Note: the PDK is modified. The flow below ran on ASAP7 with modified .lib files, in which the cells' delays, pin capacitances and power were randomly rescaled. The results are therefore not those of the original ASAP7. The other PDK files (.lef, .gds, wire RC) are unchanged.

--- src/rtl/usb_rx_sampler_if.sv ---
// Pad-side and decoded-bit signals of the USB full-speed receive sampler.
// The master drives enable and raw pads; the slave (sampler) returns decoded bits and line flags.
interface usb_rx_sampler_if;
    logic en;
    logic dp;
    logic dm;
    logic bit_valid;
    logic bit_data;
    logic se0;
    logic stuff_err;
    logic eop;

    modport master (
        output en, dp, dm,
        input  bit_valid, bit_data, se0, stuff_err, eop
    );

    modport slave (
        input  en, dp, dm,
        output bit_valid, bit_data, se0, stuff_err, eop
    );
endinterface

--- src/rtl/usb_rx_sampler.sv ---
// USB FS receive front-end: majority filters on D+/D-, DPLL bit recovery, NRZI decode, bit-unstuffing.
// Define USB_RX_SAMPLER_EOP_EN to build the SE0-count end-of-packet detector (eop is 0 otherwise).
module usb_rx_sampler #(
    parameter int SAMPLES      = 3,
    parameter int OSR          = 4,
    parameter int SAMPLE_PHASE = 2
) (
    input  logic clk,
    input  logic rst,
    usb_rx_sampler_if.slave bus
);
    localparam int PW = $clog2(OSR);
    localparam logic [1:0] LINE_SE0 = 2'b00;
    localparam logic [1:0] LINE_K   = 2'b01;
    localparam logic [1:0] LINE_J   = 2'b10;

    logic [SAMPLES-1:0] dp_sr;
    logic [SAMPLES-1:0] dm_sr;
    logic [1:0]         line;
    logic [1:0]         line_q;
    logic [1:0]         prev;
    logic [PW-1:0]      phase;
    logic [2:0]         ones;
    logic               fdp;
    logic               fdm;
    logic               trans;
    logic               strobe;
    logic               d;
    logic               bit_valid_r;
    logic               bit_data_r;
    logic               se0_r;
    logic               stuff_err_r;

    function automatic logic majority(input logic [SAMPLES-1:0] v);
        int n;
        n = 0;
        for (int i = 0; i < SAMPLES; i++) n = n + 32'(v[i]);
        return n > SAMPLES / 2;
    endfunction

    assign fdp = majority(dp_sr);
    assign fdm = majority(dm_sr);

    // SE1 carries no information, so it repeats the last registered line state
    assign line   = (fdp && fdm) ? line_q : {fdp, fdm};
    assign trans  = ((line == LINE_J) && (line_q == LINE_K)) ||
                    ((line == LINE_K) && (line_q == LINE_J));
    assign strobe = bus.en && (phase == PW'(SAMPLE_PHASE)) && !trans;
    assign d      = (line == prev);

`ifdef USB_RX_SAMPLER_EOP_EN
    logic [1:0] se0_cnt;
    logic       eop_r;
`endif

    always_ff @(posedge clk or posedge rst) begin
        if (rst) begin
            dp_sr       <= '1;
            dm_sr       <= '0;
            line_q      <= LINE_J;
            prev        <= LINE_J;
            phase       <= '0;
            ones        <= '0;
            bit_valid_r <= 1'b0;
            bit_data_r  <= 1'b0;
            se0_r       <= 1'b0;
            stuff_err_r <= 1'b0;
`ifdef USB_RX_SAMPLER_EOP_EN
            se0_cnt     <= '0;
            eop_r       <= 1'b0;
`endif
        end else begin
            dp_sr       <= {dp_sr[SAMPLES-2:0], bus.dp};
            dm_sr       <= {dm_sr[SAMPLES-2:0], bus.dm};
            line_q      <= line;
            bit_valid_r <= 1'b0;
            stuff_err_r <= 1'b0;
`ifdef USB_RX_SAMPLER_EOP_EN
            eop_r       <= 1'b0;
`endif
            if (!bus.en) begin
                phase <= '0;
                prev  <= LINE_J;
                ones  <= '0;
                se0_r <= 1'b0;
`ifdef USB_RX_SAMPLER_EOP_EN
                se0_cnt <= '0;
`endif
            end else begin
                if (trans)
                    phase <= PW'(1);
                else if (phase == PW'(OSR - 1))
                    phase <= '0;
                else
                    phase <= phase + PW'(1);

                if (strobe) begin
                    if (line == LINE_SE0) begin
                        se0_r <= 1'b1;
                        prev  <= LINE_J;
                        ones  <= '0;
`ifdef USB_RX_SAMPLER_EOP_EN
                        if (se0_cnt != 2'd3) se0_cnt <= se0_cnt + 2'd1;
`endif
                    end else begin
                        se0_r <= 1'b0;
                        prev  <= line;
`ifdef USB_RX_SAMPLER_EOP_EN
                        se0_cnt <= '0;
                        if ((line == LINE_J) && (se0_cnt != 2'd0)) begin
                            eop_r <= 1'b1;
                            ones  <= '0;
                        end else
`endif
                        if (ones == 3'd6) begin
                            // a 0 after six 1s is a stuffed bit; a seventh 1 is a violation
                            stuff_err_r <= d;
                            ones        <= '0;
                        end else begin
                            bit_valid_r <= 1'b1;
                            bit_data_r  <= d;
                            ones        <= d ? ones + 3'd1 : 3'd0;
                        end
                    end
                end
            end
        end
    end

    assign bus.bit_valid = bit_valid_r;
    assign bus.bit_data  = bit_data_r;
    assign bus.se0       = se0_r;
    assign bus.stuff_err = stuff_err_r;
`ifdef USB_RX_SAMPLER_EOP_EN
    assign bus.eop       = eop_r;
`else
    assign bus.eop       = 1'b0;
`endif
endmodule

--- src/flat_wrapper.sv ---
// flat-port wrapper written by rule: the top's interface ports become plain ports
module usb_rx_sampler_flat 
#(
    parameter int SAMPLES      = 3,
    parameter int OSR          = 4,
    parameter int SAMPLE_PHASE = 2
)
  (clk, rst, bus_en, bus_dp, bus_dm, bus_bit_valid, bus_bit_data, bus_se0, bus_stuff_err, bus_eop);
  usb_rx_sampler_if bus_i ();
  input  logic clk;
  input  logic rst;
  input wire logic [$bits(bus_i.en)-1:0] bus_en;
  input wire logic [$bits(bus_i.dp)-1:0] bus_dp;
  input wire logic [$bits(bus_i.dm)-1:0] bus_dm;
  output wire logic [$bits(bus_i.bit_valid)-1:0] bus_bit_valid;
  output wire logic [$bits(bus_i.bit_data)-1:0] bus_bit_data;
  output wire logic [$bits(bus_i.se0)-1:0] bus_se0;
  output wire logic [$bits(bus_i.stuff_err)-1:0] bus_stuff_err;
  output wire logic [$bits(bus_i.eop)-1:0] bus_eop;
  assign bus_i.en = bus_en;
  assign bus_i.dp = bus_dp;
  assign bus_i.dm = bus_dm;
  assign bus_bit_valid = bus_i.bit_valid;
  assign bus_bit_data = bus_i.bit_data;
  assign bus_se0 = bus_i.se0;
  assign bus_stuff_err = bus_i.stuff_err;
  assign bus_eop = bus_i.eop;
  usb_rx_sampler #(.SAMPLES(SAMPLES), .OSR(OSR), .SAMPLE_PHASE(SAMPLE_PHASE)) u_core (.clk(clk), .rst(rst), .bus(bus_i));
endmodule
--- config.mk ---
export PLATFORM = asap7
export DESIGN_NAME = usb_rx_sampler_flat
export DESIGN_NICKNAME = d
export VERILOG_FILES = /design/src/rtl/usb_rx_sampler_if.sv /design/src/rtl/usb_rx_sampler.sv /design/src/flat_wrapper.sv
export SDC_FILE = /design/constraint.sdc
export NUM_CORES = 1
export LEC_CHECK = 0
export ABC_AREA = 0
export BUFFER_PORTS_ARGS = -buffer_cell BUFx2_ASAP7_75t_R
export CELL_PAD_IN_SITES_DETAIL_PLACEMENT = 0
export CELL_PAD_IN_SITES_GLOBAL_PLACEMENT = 1
export CORE_MARGIN = 1
export CORE_UTILIZATION = 33
export CORNER = TC
export CTS_BUF_LIST = BUFx8_ASAP7_75t_R
export CTS_CLUSTER_SIZE = 10
export DETAILED_ROUTE_END_ITERATION = 12
export GPL_ROUTABILITY_DRIVEN = 0
export PLACE_DENSITY_LB_ADDON = 0.15
export SETUP_SLACK_MARGIN = 50.0
export SLEW_MARGIN = 20
export SYNTH_ARGS = -nofsm -noshare
export SYNTH_HDL_FRONTEND = slang
export SYNTH_SLANG_ARGS = --single-unit
export TC_NLDM_LIB_FILES = /design/modified/asap7sc7p5t_AO_RVT_TT_nldm_211120.lib /design/modified/asap7sc7p5t_INVBUF_RVT_TT_nldm_220122.lib /design/modified/asap7sc7p5t_OA_RVT_TT_nldm_211120.lib /design/modified/asap7sc7p5t_SIMPLE_RVT_TT_nldm_211120.lib /design/modified/asap7sc7p5t_SEQ_RVT_TT_nldm_220123.lib
--- constraint.sdc ---
# times in ps, capacitances in fF
create_clock -name clk -period 1025 [get_ports clk]
set_input_delay 0 -clock clk [delete_from_list [all_inputs] [get_ports clk]]
set_output_delay 0 -clock clk [all_outputs]
set_load 3 [all_outputs]
--- asap7_excerpts/config.mk ---
# Some lines of asap7/config.mk
# A value set with ?= is a default, which the design's own settings replace.
export DONT_USE_CELLS          = *x1p*_ASAP7* *xp*_ASAP7*
export DONT_USE_CELLS          += SDF* ICG*
export MIN_ROUTING_LAYER       ?= M2
export MIN_CLK_ROUTING_LAYER   ?= M4
export MAX_ROUTING_LAYER       ?= M7
--- asap7_excerpts/tech.lef ---
# Some lines of asap7/lef/asap7_tech_1x_201209.lef
LAYER M2
  TYPE ROUTING ;
  DIRECTION HORIZONTAL ;
  WIDTH 0.018 ;
  PITCH 0.045 0.036 ;
END M2
LAYER M3
  TYPE ROUTING ;
  DIRECTION VERTICAL ;
  PITCH 0.036 ;
  WIDTH 0.018 ;
END M3
LAYER M4
  TYPE ROUTING ;
  DIRECTION HORIZONTAL ;
  PITCH 0.048 ;
  WIDTH 0.024 ;
END M4
LAYER M5
  TYPE ROUTING ;
  DIRECTION VERTICAL ;
  PITCH 0.048 ;
  WIDTH 0.024 ;
END M5
LAYER M6
  TYPE ROUTING ;
  DIRECTION HORIZONTAL ;
  PITCH 0.064 ;
  WIDTH 0.032 ;
END M6
LAYER M7
  TYPE ROUTING ;
  DIRECTION VERTICAL ;
  PITCH 0.064 ;
  WIDTH 0.032 ;
  TYPE ROUTING ;
  DIRECTION VERTICAL ;
END M7
# Some lines of asap7/lef/asap7sc7p5t_28_R_1x_220121a.lef
SITE asap7sc7p5t
  CLASS CORE ;
  SIZE 0.054 BY 0.270 ;
END asap7sc7p5t
--- asap7_excerpts/setRC.tcl ---
# Some lines of asap7/setRC.tcl
# kohm/um and fF/um, for estimates until the routed wires are extracted.
set_layer_rc -layer M2 -resistance 4.62311E-02 -capacitance 1.84542E-01
set_layer_rc -layer M3 -resistance 3.63251E-02 -capacitance 1.53955E-01
set_layer_rc -layer M4 -resistance 2.03083E-02 -capacitance 1.89434E-01
set_layer_rc -layer M5 -resistance 1.93005E-02 -capacitance 1.71593E-01
set_layer_rc -layer M6 -resistance 1.18619E-02 -capacitance 1.76146E-01
set_layer_rc -layer M7 -resistance 1.25311E-02 -capacitance 1.47030E-01
set_wire_rc -signal -resistance 3.23151E-02 -capacitance 1.73323E-01
set_wire_rc -clock -resistance 5.13971E-02 -capacitance 1.44549E-01
--- asap7_excerpts/modified/cells.lib ---
/* Modified .lib (not the original ASAP7 values) */
/* Excerpt of the modified library that the flow read. Cells: for some kinds of gate, the type with
   the most total area after synthesis. Some cells of the worst setup path after synthesis are
   included. Some of that path's arcs have their delay table, with only the index points near the
   path's slews and loads. Of an arc's conditions, only those that set its delay on the path are
   kept. Further tables are examples, with their first few index points only. Units and nominal
   conditions, the same in each file, are given once. Other cells, attributes and tables are
   omitted. */
/* /design/modified/asap7sc7p5t_AO_RVT_TT_nldm_211120.lib (modified) */
library (asap7sc7p5t_AO_RVT_TT_nldm_211120) {
  delay_model : table_lookup;
  capacitive_load_unit (1,ff);
  leakage_power_unit : "1pW";
  time_unit : "1ps";
  voltage_unit : "1V";
  nom_voltage : 0.7;
  lu_table_template (delay_template_7x7_x1) {
    variable_1 : input_net_transition;
    variable_2 : total_output_net_capacitance;
  }
  cell (AO32x1_ASAP7_75t_R) {
    area : 0.11664;
    leakage_power () {
      value : 64.2319;
    }
    pin (Y) {
      direction : output;
      function : "(A1 * A2 * A3) + (B1 * B2)";
      timing () {
        related_pin : "A1";
        timing_sense : positive_unate;
        timing_type : combinational;
        cell_rise (delay_template_7x7_x1) {
          index_1 ("5, 10");
          index_2 ("0.72, 1.44");
          values ( \
            "26.8183, 31.2662", \
            "28.3856, 32.8986" \
          );
        }
      }
    }
    pin (A1) {
      direction : input;
      capacitance : 0.447135;
    }
    pin (A2) {
      direction : input;
      capacitance : 0.371016;
    }
    pin (A3) {
      direction : input;
      capacitance : 0.414141;
    }
    pin (B1) {
      direction : input;
      capacitance : 0.394315;
    }
    pin (B2) {
      direction : input;
      capacitance : 0.357008;
    }
  }
}
/* /design/modified/asap7sc7p5t_INVBUF_RVT_TT_nldm_220122.lib (modified) */
library (asap7sc7p5t_INVBUF_RVT_TT_nldm_211120) {
  lu_table_template (delay_template_7x7_x1) {
    variable_1 : input_net_transition;
    variable_2 : total_output_net_capacitance;
  }
  power_lut_template (power_template_7x7_x1) {
    variable_1 : input_transition_time;
    variable_2 : total_output_net_capacitance;
  }
  cell (BUFx2_ASAP7_75t_R) {
    area : 0.0729;
    leakage_power () {
      value : 88.6769;
    }
    pin (Y) {
      direction : output;
      function : "A";
      timing () {
        related_pin : "A";
        timing_sense : positive_unate;
        timing_type : combinational;
        cell_rise (delay_template_7x7_x1) {
          index_1 ("5, 10, 20");
          index_2 ("1.44, 2.88");
          values ( \
            "18.3388, 21.9293", \
            "20.2639, 23.7789", \
            "23.7622, 27.3011" \
          );
        }
      }
      internal_power () {
        related_pin : "A";
        rise_power (power_template_7x7_x1) {
          index_1 ("5, 10, 20");
          index_2 ("1.44, 2.88");
          values ( \
            "0.185959, 0.194851", \
            "0.182058, 0.190213", \
            "0.17394, 0.179146" \
          );
        }
      }
    }
    pin (A) {
      direction : input;
      capacitance : 0.448794;
    }
  }
  cell (INVx1_ASAP7_75t_R) {
    area : 0.04374;
    leakage_power () {
      value : 19.4403;
    }
    pin (Y) {
      direction : output;
      function : "!A";
      timing () {
        related_pin : "A";
        timing_sense : negative_unate;
        timing_type : combinational;
        cell_rise (delay_template_7x7_x1) {
          index_1 ("5, 10, 20");
          index_2 ("0.72, 1.44, 2.88");
          values ( \
            "13.3308, 18.9936, 30.0607", \
            "16.7898, 22.4187, 33.4139", \
            "22.3749, 29.4684, 40.8477" \
          );
        }
      }
      internal_power () {
        related_pin : "A";
        rise_power (power_template_7x7_x1) {
          index_1 ("5, 10, 20");
          index_2 ("0.72, 1.44");
          values ( \
            "0.126439, 0.129747", \
            "0.120886, 0.124008", \
            "0.11894, 0.120912" \
          );
        }
      }
    }
    pin (A) {
      direction : input;
      capacitance : 0.502142;
    }
  }
}
/* /design/modified/asap7sc7p5t_OA_RVT_TT_nldm_211120.lib (modified) */
library (asap7sc7p5t_OA_RVT_TT_nldm_211120) {
  lu_table_template (delay_template_7x7_x1) {
    variable_1 : input_net_transition;
    variable_2 : total_output_net_capacitance;
  }
  cell (OA21x2_ASAP7_75t_R) {
    area : 0.10206;
    leakage_power () {
      value : 108.471;
    }
    pin (Y) {
      direction : output;
      function : "(A1 * B) + (A2 * B)";
    }
    pin (A1) {
      direction : input;
      capacitance : 0.449294;
    }
    pin (A2) {
      direction : input;
      capacitance : 0.473762;
    }
    pin (B) {
      direction : input;
      capacitance : 0.46385;
    }
  }
  cell (OAI21x1_ASAP7_75t_R) {
    area : 0.11664;
    pin (Y) {
      direction : output;
      function : "(!A1 * !A2) + (!B)";
      timing () {
        related_pin : "A2";
        timing_sense : negative_unate;
        timing_type : combinational;
        cell_rise (delay_template_7x7_x1) {
          index_1 ("10, 20, 40, 80");
          index_2 ("1.44, 2.88");
          values ( \
            "23.4012, 32.495", \
            "27.706, 36.7983", \
            "34.4732, 44.9324", \
            "44.034, 57.1924" \
          );
        }
      }
    }
    pin (A1) {
      direction : input;
      capacitance : 0.901044;
    }
    pin (A2) {
      direction : input;
      capacitance : 0.771523;
    }
    pin (B) {
      direction : input;
      capacitance : 1.01306;
    }
  }
}
/* /design/modified/asap7sc7p5t_SIMPLE_RVT_TT_nldm_211120.lib (modified) */
library (asap7sc7p5t_SIMPLE_RVT_TT_nldm_211120) {
  lu_table_template (delay_template_7x7_x1) {
    variable_1 : input_net_transition;
    variable_2 : total_output_net_capacitance;
  }
  cell (AND2x4_ASAP7_75t_R) {
    area : 0.1458;
    pin (Y) {
      direction : output;
      function : "(A * B)";
      timing () {
        related_pin : "B";
        timing_sense : positive_unate;
        timing_type : combinational;
        cell_rise (delay_template_7x7_x1) {
          index_1 ("40, 80");
          index_2 ("2.88, 5.76, 11.52");
          values ( \
            "57.6761, 65.1435, 78.161", \
            "70.941, 78.4823, 91.3267" \
          );
        }
      }
    }
    pin (A) {
      direction : input;
      capacitance : 0.900082;
    }
    pin (B) {
      direction : input;
      capacitance : 0.868047;
    }
  }
  cell (AND3x1_ASAP7_75t_R) {
    area : 0.08748;
    leakage_power () {
      value : 60.456;
    }
    pin (Y) {
      direction : output;
      function : "(A * B * C)";
    }
    pin (A) {
      direction : input;
      capacitance : 0.518984;
    }
    pin (B) {
      direction : input;
      capacitance : 0.486653;
    }
    pin (C) {
      direction : input;
      capacitance : 0.486015;
    }
  }
  cell (AND4x2_ASAP7_75t_R) {
    area : 0.11664;
    pin (Y) {
      direction : output;
      function : "(A * B * C * D)";
      timing () {
        related_pin : "D";
        timing_sense : positive_unate;
        timing_type : combinational;
        cell_rise (delay_template_7x7_x1) {
          index_1 ("10, 20");
          index_2 ("1.44, 2.88, 5.76");
          values ( \
            "75.0665, 84.7141, 100.353", \
            "78.2887, 87.9573, 103.604" \
          );
        }
      }
    }
    pin (A) {
      direction : input;
      capacitance : 0.52281;
    }
    pin (B) {
      direction : input;
      capacitance : 0.485016;
    }
    pin (C) {
      direction : input;
      capacitance : 0.482841;
    }
    pin (D) {
      direction : input;
      capacitance : 0.497918;
    }
  }
  cell (MAJx2_ASAP7_75t_R) {
    area : 0.13122;
    leakage_power () {
      value : 98.3205;
    }
    pin (Y) {
      direction : output;
      function : "(A * B) + (A * C) + (B * C)";
      timing () {
        related_pin : "B";
        timing_sense : positive_unate;
        timing_type : combinational;
        when : "(A * !C)";
        cell_fall (delay_template_7x7_x1) {
          index_1 ("40, 80");
          index_2 ("1.44, 2.88, 5.76");
          values ( \
            "71.7726, 78.2135, 88.875", \
            "89.778, 96.5678, 107.575" \
          );
        }
      }
    }
    pin (A) {
      direction : input;
      capacitance : 0.412356;
    }
    pin (B) {
      direction : input;
      capacitance : 0.77812;
    }
    pin (C) {
      direction : input;
      capacitance : 0.661717;
    }
  }
  cell (NAND2x1_ASAP7_75t_R) {
    area : 0.08748;
    leakage_power () {
      value : 41.9683;
    }
    pin (Y) {
      direction : output;
      function : "(!A) + (!B)";
      timing () {
        related_pin : "A";
        timing_sense : negative_unate;
        timing_type : combinational;
        cell_rise (delay_template_7x7_x1) {
          index_1 ("5, 10");
          index_2 ("0.72, 1.44, 2.88");
          values ( \
            "13.4902, 17.3437, 24.8596", \
            "15.7203, 19.7002, 27.1911" \
          );
        }
      }
    }
    pin (A) {
      direction : input;
      capacitance : 0.722834;
    }
    pin (B) {
      direction : input;
      capacitance : 0.722942;
    }
  }
  cell (NOR3x1_ASAP7_75t_R) {
    area : 0.16038;
    leakage_power () {
      value : 44.9693;
    }
    pin (Y) {
      direction : output;
      function : "(!A * !B * !C)";
      timing () {
        related_pin : "A";
        timing_sense : negative_unate;
        timing_type : combinational;
        cell_rise (delay_template_7x7_x1) {
          index_1 ("5, 10, 20");
          index_2 ("0.72, 1.44");
          values ( \
            "9.98805, 13.2447", \
            "11.456, 14.803", \
            "14.0685, 17.9175" \
          );
        }
      }
    }
    pin (A) {
      direction : input;
      capacitance : 1.26321;
    }
    pin (B) {
      direction : input;
      capacitance : 1.22708;
    }
    pin (C) {
      direction : input;
      capacitance : 1.18579;
    }
  }
  cell (OR3x1_ASAP7_75t_R) {
    area : 0.08748;
    leakage_power () {
      value : 74.0899;
    }
    pin (Y) {
      direction : output;
      function : "(A) + (B) + (C)";
    }
    pin (A) {
      direction : input;
      capacitance : 0.425886;
    }
    pin (B) {
      direction : input;
      capacitance : 0.398205;
    }
    pin (C) {
      direction : input;
      capacitance : 0.398411;
    }
  }
  cell (OR4x1_ASAP7_75t_R) {
    area : 0.10206;
    pin (Y) {
      direction : output;
      function : "(A) + (B) + (C) + (D)";
      timing () {
        related_pin : "D";
        timing_sense : positive_unate;
        timing_type : combinational;
        cell_fall (delay_template_7x7_x1) {
          index_1 ("20, 40");
          index_2 ("0.72, 1.44, 2.88");
          values ( \
            "45.8768, 50.6086, 58.2613", \
            "49.835, 54.5529, 62.167" \
          );
        }
      }
    }
    pin (A) {
      direction : input;
      capacitance : 0.429246;
    }
    pin (B) {
      direction : input;
      capacitance : 0.397336;
    }
    pin (C) {
      direction : input;
      capacitance : 0.394399;
    }
    pin (D) {
      direction : input;
      capacitance : 0.408407;
    }
  }
  cell (TIEHIx1_ASAP7_75t_R) {
    area : 0.04374;
    leakage_power () {
      value : 0.464721;
    }
    pin (H) {
      direction : output;
      function : "1";
    }
  }
  cell (XNOR2x2_ASAP7_75t_R) {
    area : 0.16038;
    leakage_power () {
      value : 130.095;
    }
    pin (Y) {
      direction : output;
      function : "(A * B) + (!A * !B)";
      timing () {
        related_pin : "A";
        timing_sense : positive_unate;
        timing_type : combinational;
        when : "B";
        cell_rise (delay_template_7x7_x1) {
          index_1 ("5, 10, 20");
          index_2 ("1.44, 2.88");
          values ( \
            "41.1131, 48.0516", \
            "43.2808, 50.2184", \
            "47.5016, 54.4162" \
          );
        }
      }
    }
    pin (A) {
      direction : input;
      capacitance : 0.836483;
    }
    pin (B) {
      direction : input;
      capacitance : 0.808699;
    }
  }
}
/* /design/modified/asap7sc7p5t_SEQ_RVT_TT_nldm_220123.lib (modified) */
library (asap7sc7p5t_SEQ_RVT_TT_nldm_220123) {
  lu_table_template (delay_template_7x7) {
    variable_1 : input_net_transition;
    variable_2 : total_output_net_capacitance;
  }
  power_lut_template (passive_power_template_7x1) {
    variable_1 : input_transition_time;
  }
  cell (DFFASRHQNx1_ASAP7_75t_R) {
    area : 0.37908;
    leakage_power () {
      value : 109.651;
    }
    pin (QN) {
      direction : output;
      function : "IQN";
      timing () {
        related_pin : "CLK";
        timing_sense : non_unate;
        timing_type : rising_edge;
        cell_fall (delay_template_7x7) {
          index_1 ("5, 10, 20");
          index_2 ("0.72, 1.44, 2.88");
          values ( \
            "88.9377, 98.8261, 114.267", \
            "91.8473, 101.758, 117.207", \
            "97.5548, 107.469, 122.921" \
          );
        }
      }
    }
    pin (CLK) {
      direction : input;
      capacitance : 0.36569;
      internal_power () {
        when : "(!D * !RESETN * !SETN * !QN)";
        rise_power (passive_power_template_7x1) {
          index_1 ("5, 10, 20");
          values ( \
            "0.299056, 0.295801, 0.290335" \
          );
        }
      }
    }
    pin (D) {
      direction : input;
      capacitance : 0.443726;
    }
    pin (RESETN) {
      direction : input;
      capacitance : 0.584434;
    }
    pin (SETN) {
      direction : input;
      capacitance : 0.852766;
    }
    ff (IQN,IQNN) {
      clear : "!SETN";
      clocked_on : "CLK";
      next_state : "!D";
      preset : "!RESETN";
    }
  }
}
The following results are with the modified .lib, not the original.
# Cells and area after synthesis, for the excerpt's cell types
[synth_cells_by_type] cell_type="DFFASRHQNx1" n=19 total_area_um2=7.203
[synth_cells_by_type] cell_type="INVx1" n=18 total_area_um2=0.787
[synth_cells_by_type] cell_type="BUFx2" n=9 total_area_um2=0.656
[synth_cells_by_type] cell_type="AND3x1" n=6 total_area_um2=0.525
[synth_cells_by_type] cell_type="AO32x1" n=4 total_area_um2=0.467
[synth_cells_by_type] cell_type="OR3x1" n=5 total_area_um2=0.437
[synth_cells_by_type] cell_type="OA21x2" n=4 total_area_um2=0.408
[synth_cells_by_type] cell_type="NAND2x1" n=4 total_area_um2=0.350
[synth_cells_by_type] cell_type="OAI21x1" n=3 total_area_um2=0.350
[synth_cells_by_type] cell_type="XNOR2x2" n=2 total_area_um2=0.321
[synth_cells_by_type] cell_type="OR4x1" n=3 total_area_um2=0.306
[synth_cells_by_type] cell_type="MAJx2" n=2 total_area_um2=0.262
[synth_cells_by_type] cell_type="NOR3x1" n=1 total_area_um2=0.160
[synth_cells_by_type] cell_type="AND2x4" n=1 total_area_um2=0.146
[synth_cells_by_type] cell_type="AND4x2" n=1 total_area_um2=0.117
[synth_cells_by_type] cell_type="TIEHIx1" n=1 total_area_um2=0.044
[synth_cells_by_type] cell_type="other types (14)" n=21 total_area_um2=2.114
[synth_cells_by_type] cell_type="all cells" n=104 total_area_um2=14.653

# Worst setup path after synthesis, arc by arc
# OpenSTA, ideal clock, no wires.
[synth_launch] path_kind="register -> register" launch_clock_arrival_ps=0.0
[synth_path_arcs] cell_type="DFFASRHQNx1" pins="CLK to QN" edge_in_out="rise to fall" input_transition_ps=0.0 fanout=2 output_load_fF=1.28 cell_delay_ps=93.7
[synth_path_arcs] cell_type="MAJx2" pins="B to Y" edge_in_out="fall to fall" input_transition_ps=44.7 fanout=2 output_load_fF=0.94 cell_delay_ps=71.6
[synth_path_arcs] cell_type="OR4x1" pins="D to Y" edge_in_out="fall to fall" input_transition_ps=20.3 fanout=1 output_load_fF=0.31 cell_delay_ps=43.3
[synth_path_arcs] cell_type="OA211x2" pins="B to Y" edge_in_out="fall to fall" input_transition_ps=13.7 fanout=1 output_load_fF=0.77 cell_delay_ps=58.2
[synth_path_arcs] cell_type="OAI21x1" pins="A2 to Y" edge_in_out="fall to rise" input_transition_ps=21.4 fanout=4 output_load_fF=2.16 cell_delay_ps=32.8
[synth_path_arcs] cell_type="AND2x4" pins="B to Y" edge_in_out="rise to rise" input_transition_ps=44.5 fanout=2 output_load_fF=0.89 cell_delay_ps=54.0
[synth_path_arcs] cell_type="AND4x2" pins="D to Y" edge_in_out="rise to rise" input_transition_ps=17.3 fanout=1 output_load_fF=0.44 cell_delay_ps=70.7
[synth_path_end] arrival_ps=424.4 required_time_ps=979.9 path_slack_ps=555.5

The following results are with the modified .lib, not the original.
==> results.toml <==
[yosys]
synthDistinctLibCells = 30
yosysSeqAreaShare = 0.492
netlist_area_um2 = 14.7
netlist_instances = 104
synth_top_area_frac = 0.492
synth_top_cell_by_area = "DFFASRHQNx1"
synth.avg_cell_area_um2 = 0.141
ys.warnings.count = 1
synth_area_leaders = "DFFASRHQNx1 49%, INVx1 5.4%, BUFx2 4.5%"
ys_seq_elements = 19

[critical_path]
reg2reg_setup_slack_ps = 508
critical_path_class = "flip-flop to flip-flop"
critPathRequiredTime_ps = 1038
regToRegEndpoint = "u_core.bus.stuff_err"
rr_startpoint = "u_core.dm_sr[0]"
reg2regPathDepth = 6
crit_path_start = "u_core.dm_sr[0]"
crit_path_end = "u_core.bus.stuff_err"
crit_fanout = 11
arrival_ps = 529
cp-end-kind = "flip-flop"
setup.worst_path.start_class = "flip-flop"

[power]
ir_drop_mv = 0.650
seqPwrFrac = 0.445
comb_power_share = 0.205
power.internal_uw = 35.3
p_sw_frac = 0.257
p_leak_uw = 0.00602
powerDensity_nw_per_um2 = 2620
p_clk_frac = 0.350
switchingPower_uw = 12.2

[global_routing]
track_usage = 0.0397
grt_overflow = 0
grt_pass1_vias = 887
grt_max_degree = 20
grt_pass1_wl_um = 385

[cts]
path_clk_slew_ps = 15
cts_root_buf = "BUFx8"
cts_setup_buffers = 0
clk_path_buf_depth = 2
cts_tree = "done"
cts_resized = 0
htree_levels = 1
clock_sinks = 19
hold_buffers = 11
clk_latency_ps = 47
cts_buffers = 3

[placement]
port_buffers = 8
place_hpwl_um = 164
dpl_worst_slack_ps = 506
place_inst = 169

[detailed_routing]
ant_nets = 0
avgRoutedWirePerCell_um = 1.22
drcViolationCount = 0
via_per_inst = 5.32
first_pass_iters = 3
drt-total-wl_um = 224
drt_iter0_drc = 20
vias = 978

[cells_and_area]
antenna_cells = 0
post_route_cells_drive_above_1_share = 0.301
instances_no_fill = 184
layout.nets = 142
mostFrequentLayoutCells = "19 x INVx1, 19 x BUFx2, 19 x DFFASRHQNx1, 19 x TIEHIx1, 6 x AND3x1"
area_growth_pct = 23.8

[min_path]
hold_path.class = "input port to asynchronous set/reset pin"

[floorplan]
initial_core_util = 0.343
chipHeight_um = 8.66
rows = 24
core_um2 = 42.7
dieArea_um2 = 75.0
fp.dieW_um = 8.66
io_pins = 10

[timing]
setup_viol = 0
finalCritPeriodShare = 0.504
worstMarginPinSlew_ps = 108
hold_slack_ps = 0.393
setup_tns_ps = 0
drv_slew = 0
skew_ps = 1.72
relSlewSlack = 0.663
hold_viol = 0
rsz0062_at_grt = "no"
worst_slack_ps = 508
fin_crit_ps = 517
fmax_ghz = 1.94

[job]
maxCapViolCount = 0

[run_status]
status = "finished clean"
[layer usage]
layer,global-route usage,wire (um),vias up
M3,0.0755,111,28
M7,0,0,-
M1,-,-,386
M2,0.0866,94,555
M6,0,0,0
M5,0.0177,7,0
M4,0.0142,11,9
[final cells by class]
class                           instances  area [um2]
Tie cell                               20       0.875
Inverter                               21       0.962
Multi-Input combinational cell         52        5.66
Sequential cell                        19        7.20
Clock buffer                            3       0.525
Fill cell                             217        24.6
Timing Repair Buffer                   20        1.47
Clock inverter                          1      0.0437
Tap cell                               48        1.40
[state kept, by name, indices dropped and copies added (netlist names)]
signal / count
u_core.dp_sr: 3
u_core.dm_sr: 3
u_core.prev: 2
u_core.phase: 2
u_core.bus.bit_data: 1
u_core.line_q: 2
u_core.bus.se0: 1
u_core.ones: 3
u_core.bus.bit_valid: 1
u_core.bus.stuff_err: 1
[synthesized netlist by cell type]
master / instances
AND2x4: 1
INVx1: 18
XOR2x2: 1
MAJx2: 2
AND4x2: 1
AND5x1: 1
AND4x1: 2
NAND2x1: 4
OR4x1: 3
AO22x1: 1
BUFx3: 1
AO21x1: 3
AO32x1: 4
AND2x2: 1
OR2x2: 1
INVx2: 3
TIEHIx1: 1
TIELOx1: 1
OA211x2: 2
NOR3x1: 1
XNOR2x2: 2
AND3x1: 6
OAI21x1: 3
AOI21x1: 2
DFFASRHQNx1: 19
OA21x2: 4
AO221x1: 1
AOI22x1: 1
BUFx2: 9
OR3x1: 5
[worst max-delay path, stage by stage (launching register included)]
cell and delay (ps):
DFFASRHQNx1 105, MAJx2 100, OR4x1 51, OA211x2 60, OAI21x1 36, AND2x4 57, AND4x2 72
[worst min-delay path by stage]
| stage | startpoint | end | slack, ps |
|---|---|---|---|
| floorplan | bus_dm | u_core.dm_sr[0] | -18 |
| global placement | bus_dp | u_core.dp_sr[0] | -0.4 |
| detailed placement | bus_dp | u_core.dp_sr[0] | -0.3 |
| CTS | rst | u_core.bus.se0 | 1 |
| global route | rst | u_core.bus.se0 | 5 |
| finish | rst | u_core.bus.se0 | 0.4 |
[kinds of logic after synthesis]
group / share of synthesized area
flip-flops: 0.492
AO/OA/AOI/OAI: 0.162
adder cells (fa/ha/maj): 0.0179
XOR/XNOR: 0.0328
buffers and inverters: 0.116
other: 0.00597
AND/OR/NAND/NOR: 0.173
[power groups by stage]
stage / registers, uW / logic (uW) / clock network [uW]
5_1_grt: 21.2 / 10.3 / 17.8
2_1_floorplan: 21.2 / 8.19 / 0
3_5_place_dp: 21.5 / 9.03 / 0
6_report: 21.1 / 9.73 / 16.6
3_3_place_gp: 21.5 / 9.02 / 0
4_1_cts: 21.1 / 9.78 / 17.2
[metrics by stage]
stage | instance area (um2) | util | power [uW]
after floorplan | 15.4 | - | 29.4
final | 18.1 | 0.425 | 47.5
after CTS | 18.1 | 0.425 | 48.1
after global placement | 16.8 | 0.393 | 30.6
after detailed placement | 16.8 | 0.393 | 30.6
after global routing | 18.1 | 0.425 | 49.3
(Power assumes the default switching activity.)
